File: src/rtl/jk_excitation_driver.sv
// jk_excitation_driver
// Drives the J/K/enable pins of an external JK latch to move it to a
// requested state, then checks the latch output and reports the result.
//
// Sequence per request: IDLE -> SETUP (1 cycle, J/K applied, enable low)
//   -> PULSE (PULSE_CYCLES, enable high) -> HOLD (SETTLE_CYCLES, enable low)
//   -> CHECK (1 cycle, done pulse, mismatch if q != target) -> IDLE.
//
// Build option: define JK_TOGGLE_EXCITATION_EN to drive J=1 K=1 (toggle)
// for changing transitions instead of the default set/reset excitation.
//
// Ports:
//   cp           clock, rising edge
//   notreset     asynchronous active-low reset
//   target       requested next latch state
//   targetValid  target offered
//   targetReady  block accepts a target (registered, IDLE only)
//   q            latch Q output
//   jack, kilby  J and K drive to the latch
//   enable       latch enable pulse
//   done         one-cycle pulse when the transition is complete
//   mismatch     one-cycle pulse with done when q differs from target
//   errCount     saturating mismatch count
`timescale 1ns/1ps
module jk_excitation_driver #(
  parameter int SETTLE_CYCLES = 1,
  parameter int PULSE_CYCLES  = 1
) (
  input  logic       cp,
  input  logic       notreset,
  input  logic       target,
  input  logic       targetValid,
  output logic       targetReady,
  input  logic       q,
  output logic       jack,
  output logic       kilby,
  output logic       enable,
  output logic       done,
  output logic       mismatch,
  output logic [7:0] errCount
);

  localparam logic [2:0] IDLE  = 3'd0;
  localparam logic [2:0] SETUP = 3'd1;
  localparam logic [2:0] PULSE = 3'd2;
  localparam logic [2:0] HOLD  = 3'd3;
  localparam logic [2:0] CHECK = 3'd4;

  localparam logic [3:0] PULSE_LAST  = 4'(PULSE_CYCLES - 1);
  localparam logic [3:0] SETTLE_LAST = 4'(SETTLE_CYCLES - 1);

  logic [2:0] state;
  logic [2:0] state_nx;
  logic [3:0] cnt;
  logic       tgt;
  logic       accept;
  logic       drive_nx;
  logic       mism_nx;
  logic [1:0] jk_nx;

  // Returns {J, K} for a move from current latch state qp to requested t.
  function automatic logic [1:0] excite(input logic qp, input logic t);
`ifdef JK_TOGGLE_EXCITATION_EN
    excite = (qp != t) ? 2'b11 : 2'b00;
`else
    excite = {t & ~qp, ~t & qp};
`endif
  endfunction

  assign accept = (state == IDLE) && targetReady && targetValid;

  always_comb begin
    state_nx = state;
    case (state)
      IDLE:    if (accept) state_nx = SETUP;
      SETUP:   state_nx = PULSE;
      PULSE:   if (cnt == PULSE_LAST) state_nx = HOLD;
      HOLD:    if (cnt == SETTLE_LAST) state_nx = CHECK;
      CHECK:   state_nx = IDLE;
      default: state_nx = IDLE;
    endcase
  end

  // J/K are computed from the live target and q at the handshake edge and
  // then simply recirculate from the output registers until CHECK.
  always_comb begin
    jk_nx    = accept ? excite(q, target) : {jack, kilby};
    drive_nx = (state_nx == SETUP) || (state_nx == PULSE) || (state_nx == HOLD);
    mism_nx  = (state_nx == CHECK) && (q != tgt);
  end

  // Every output is registered from the next-state decode so it lines up
  // with the state it belongs to.
  always_ff @(posedge cp or negedge notreset) begin
    if (!notreset) begin
      state       <= IDLE;
      cnt         <= '0;
      targetReady <= 1'b0;
      jack        <= 1'b0;
      kilby       <= 1'b0;
      enable      <= 1'b0;
      done        <= 1'b0;
      mismatch    <= 1'b0;
      errCount    <= '0;
    end else begin
      state       <= state_nx;
      cnt         <= (state_nx != state) ? 4'd0 : cnt + 4'd1;
      targetReady <= (state_nx == IDLE);
      jack        <= drive_nx & jk_nx[1];
      kilby       <= drive_nx & jk_nx[0];
      enable      <= (state_nx == PULSE);
      done        <= (state_nx == CHECK);
      mismatch    <= mism_nx;
      if (mism_nx && (errCount != 8'hFF)) errCount <= errCount + 8'd1;
    end
  end

  // Requested state, captured at the handshake for the final comparison.
  always_ff @(posedge cp) begin
    if (accept) tgt <= target;
  end

endmodule

File: config.mk
export PLATFORM = ihp-sg13g2
export DESIGN_NAME = jk_excitation_driver
export DESIGN_NICKNAME = d
export VERILOG_FILES = /design/src/rtl/jk_excitation_driver.sv
export SDC_FILE = /design/constraint.sdc
export NUM_CORES = 1
export LEC_CHECK = 0
export BUFFER_PORTS_ARGS = -buffer_cell sg13g2_buf_1
export CAP_MARGIN = 20
export CORE_MARGIN = 20
export CORE_UTILIZATION = 40
export DETAILED_ROUTE_END_ITERATION = 10
export PLACE_DENSITY = 0.7
export SLEW_MARGIN = 20
export SYNTH_ARGS = -nofsm -noshare
export SYNTH_HDL_FRONTEND = slang
export SYNTH_SLANG_ARGS = --single-unit
File: constraint.sdc
create_clock -name cp -period 1 [get_ports cp]
set_input_delay 0.1 -clock cp [delete_from_list [all_inputs] [get_ports cp]]
set_output_delay 0.1 -clock cp [all_outputs]
set_load 0.005 [all_outputs]
======== Yosys cells after proc, flatten, opt, wreduce, memory -nomap -nowiden ========
Cells that the tools add are included.
word-level totals
  bits in registers ....................... 22
  output and inout bits ................... 14
  input bits .............................. 5
  word-level logic and storage cells ...... 43
operators by class
  add/sub/neg operators ................... 2
  muxes and demuxes ....................... 6
  eq/ne operators ......................... 10
  reduce and logical (&&, ||, !) cells .... 9
  bitwise logic cells ..................... 6
operators with widths
  operator             count
  $eq 3x2->1 const B   4
  $pmux 3 s4           1
  $mux 3               3
  $add 8x1->8 const B  1
  $ne 8x8->1 const B   1
  $eq 3x1->1 const B   2
  $logic_not 3->1      2
  $add 4x1->4 const B  1
  $and 1x1->1          4
  $logic_and 1x1->1    4
  $logic_not 4->1      1
  $mux 4               1
  $eq 3x3->1 const B   1
  $ne 3x3->1           1
  $logic_or 1x1->1     2
  $mux 2               1
  $not 1->1            2
  $ne 1x1->1           1

======== Depth between registers and ports, before layout ========
  word-level depth ........................ 9
  mapped depth ............................ 5
  mapped depth without buffers ............ 4

======== Least setup slack after synthesis ========
No wires, ideal clock.
  path type ............................... register to register
  start point ............................. reg cnt[0]
  end point ............................... reg errCount[6]
  period minus slack after synthesis ...... 1.115 ns
  data arrival time ....................... 0.994 ns
  path buffers ............................ 1
  library setup time ...................... 0.122 ns
  slack ................................... -0.115 ns
  data required time ...................... 0.878 ns
  cell stages (with the launch flop) ...... 6
  cells stage by stage .................... dfrbpq_1 or4_2 or3_1 buf_4 nor3_2 mux2_1
on the way
  word-level cells in the longest chain between the ends .. 6
  elaborated cells between the ends (all ways) .. 7
  those cells by class .................... 1 x eq/ne; 3 x mux; 3 x reduce/logical
ends and longest elaborated chain
  what                       line    source
  start: declaration         54      logic [3:0] cnt;
  start signal: assignment   107     cnt <= (state_nx != state) ? 4'd0 : cnt + 4'd1;
  $logic_not 4->1 *          77, 78
  $mux 3 (on tied branches)  78, 77
  $pmux 3 s4 *               74      case (state)
  $eq 3x3->1 *               89      mism_nx = (state_nx == CHECK) && (q != tgt);
  $logic_and 1x1->1 *        89
  $logic_and 1x1->1 *        114     if (mism_nx && (errCount != 8'hFF)) errCount <= errCount + 8'd1;
  end signal: assignment     114
  end: declaration           40      output logic [7:0] errCount
Every way passes the cells marked *; elsewhere a longest branch is shown, timed or not.
A chain may end at the register's enable or synchronous reset.

======== Worst setup path in the final report ========
  start point ............................. reg cnt[1]
  end point ............................... reg errCount[4]
The elaborated chain is that of the path after synthesis.

==> metrics.cfg <==
[status]
outcome=finished with violations
violations=negative setup slack

[setup_path]
cpPeakStageDelay_ns=0.25
crit_path_end_kind=register
required_ns=1.08
cp_slowest_cell=or4_2
worstPathArrival_ns=1.14
cp-start-kind=register
criticalPathCategory=reg -> reg
crit_fanout=7
worstPathCellList=or4_2 -> or3_2 -> buf_1 -> nor3_2 -> xnor2_1

[place]
port_buffers=18
placed_area_mm2=0.00198
gp_congestion=0.504
hpwl_um=2220

[run]
cap_violations=0

[yosys]
netlist_top_cells_count=dfrbpq_1, nor2_1, a21oi_1, nand2_1
synth_cells=86
synth.top_cell.area_share=0.597
synth.most_common_cell=dfrbpq_1
syn_area_mm2=0.00172
yosysTopAreaCell=dfrbpq_1
syn_area_per_cell_um2=20.0
synth_mux_area_frac=0.0211
synth_comb_area_leader=simple AND/OR/NAND/NOR gates
ys_top_cells_by_area=dfrbpq_1, xnor2_1, xor2_1, nor2_1, a21oi_1
yosysWarnings=1
ys_types=24
synth_compound_area_frac=0.0516
syn_nets=91
synth_flop_cell=dfrbpq_1
synthSimpleGateAreaFrac=0.217
synth_xor_area_frac=0.0843
ys_ff_latch=21
ys_seq_area_frac=0.597

[power]
power_density_mw_per_mm2=1360
ir_drop_v=0.00720
p_leak_nw=125

[finish]
area_delta_synth_final_pct=19.7
largest_register_ffs=8
stdcell_area_mm2=0.00206
num-fill-cells=226
seqCellArea_mm2=0.00103
nNetsFinal=135
regMostFlops=errCount
multi_input_area_um2=653
antenna_cells=0
top_regs=errCount x8, cnt x4, state x2
drive_gt1_frac=0.115

[sta]
finalCriticalPeriod_ns=1.07
max_freq_mhz=938
slew_viol_final=0
fin_crit_sh=1.07
rsz0062_at_grt=true
setup_ws_ns=-0.0666
drv_fanout=0
worst_pin_slew_ns=0.161
fin_skew_ns=0.00258
hold_violations=0
whs_ns=0.103
finalSetupViolations=7
slew_headroom=0.936

[die]
die_y_um=106
tap_cells=0
die_width_um=106
core_mm2=0.00395
die-area_mm2=0.0112
num_io_pins=19
fp-row-count=16
start_util=0.436

[clock_tree]
cts_buffer_depth=2
clk_latency_ns=0.20
root_buffer=buf_2
htreeDepth=2
clk_pin_slew_ns=0.06
cts_sinks=21
cts_buffers=5
cts_tree=done

[drt]
drt-total-wl_um=2750
via_count=713
wl_per_cell_um=21.0
drcViolationCount=0
antenna_left=0
drt-vias-per-instance=5.44
first_iter_violations=51
drt_pass1_iterations=4

[global_route]
grt_antenna_before_repair=0
grt_pass1_vias=768
grt.total_usage=0.0403
grt.overflow.total=0
grt_pass1_wl_um=4680
grt_max_degree=9

[min_path]
min_path_type=in -> reg

==> cell families after synthesis <==
family | after synthesis
mux | 2
other cells | 1
buf+inv | 6
compound gates | 9
xor+xnor | 10
flops | 21
simple gates | 37
==> layout make-up <==
type,count,share of cell area
Sequential cell,21,0.500
Multi-Input combinational cell,58,0.317
Timing Repair Buffer,38,0.136
Clock buffer,5,0.0220
Inverter,5,0.0132
Clock inverter,3,0.00792
Tie cell,1,0.00352
==> per-layer routing <==
layer / global-route usage / vias up / wire, µm
Metal3: 0.0645 / 8 / 1320
Metal1: - / 394 / -
Metal5: 0 / - / 0
Metal4: 0 / 0 / 27
Metal2: 0.102 / 311 / 1410
==> worst paths after layout <==
path | from | end | slack (ns) | cells after the start
max | cnt[1] | errCount[4] | -0.07 | 5
min | target | jack | 0.10 | 3
max reg2reg | cnt[1] | errCount[4] | -0.07 | 5
min reg2reg | jack | jack | 0.31 | 2
max in group asynchronous | notreset | errCount[4] | 0.62 | 2
min in group asynchronous | notreset | jack | 0.18 | 1
==> worst max-delay path, delay by kind of cell, from the launching register on <==
family / cells / cell delay [ns]
AND/OR/NAND/NOR: 3 / 0.55
buffers and inverters: 1 / 0.10
flip-flops: 1 / 0.20
XOR/XNOR: 1 / 0.10
==> per-stage QoR <==
| step | utilization | setup WS, ns | total power [mW] | TNS [ns] | std cells |
|---|---|---|---|---|---|
| 2_1_floorplan | - | -0.0666 | 2.18 | -0.270 | 86 |
| 3_3_place_gp | 0.502 | -0.0403 | 2.49 | -0.128 | 122 |
| 3_5_place_dp | 0.502 | -0.0606 | 2.54 | -0.237 | 122 |
| 4_1_cts | 0.518 | -0.0671 | 2.82 | -0.325 | 130 |
| 5_1_grt | 0.522 | -0.108 | 3.01 | -0.674 | 131 |
| 6_report | 0.522 | -0.0666 | 2.80 | -0.297 | 131 |
==> cell usage in the layout, fill, tap and decap left out, types with 2 or more instances in the layout <==
cell      netlist  layout
a21o_1          2       2
a21oi_1         6       6
buf_1           0      35
buf_2           0       8
dfrbpq_1       21      20
inv_1           5       8
mux2_1          2       2
nand2_1         6       6
nand2b_1        4       4
nand3_1         2       2
nand3b_1        3       3
nand4_1         2       2
nor2_1          8       8
nor3_1          3       2
nor3_2          1       2
nor4_2          2       2
xnor2_1         5       5
xor2_1          5       5
==> power breakdown <==
part	switching, mW	internal [mW]	total, mW
combinational	0.470	0.388	0.858
clock	0.185	0.109	0.294
sequential	0.0932	1.56	1.65
==> what timing repair did <==
action,4_1_cts,5_1_grt
endpoints found under the hold margin,0,0
hold buffers,0,0
setup buffers,0,1
pin swaps,0,2
resized for setup,1,2
setup endpoints to repair,7,15
Note: power is estimated with default switching activity, not from simulation.
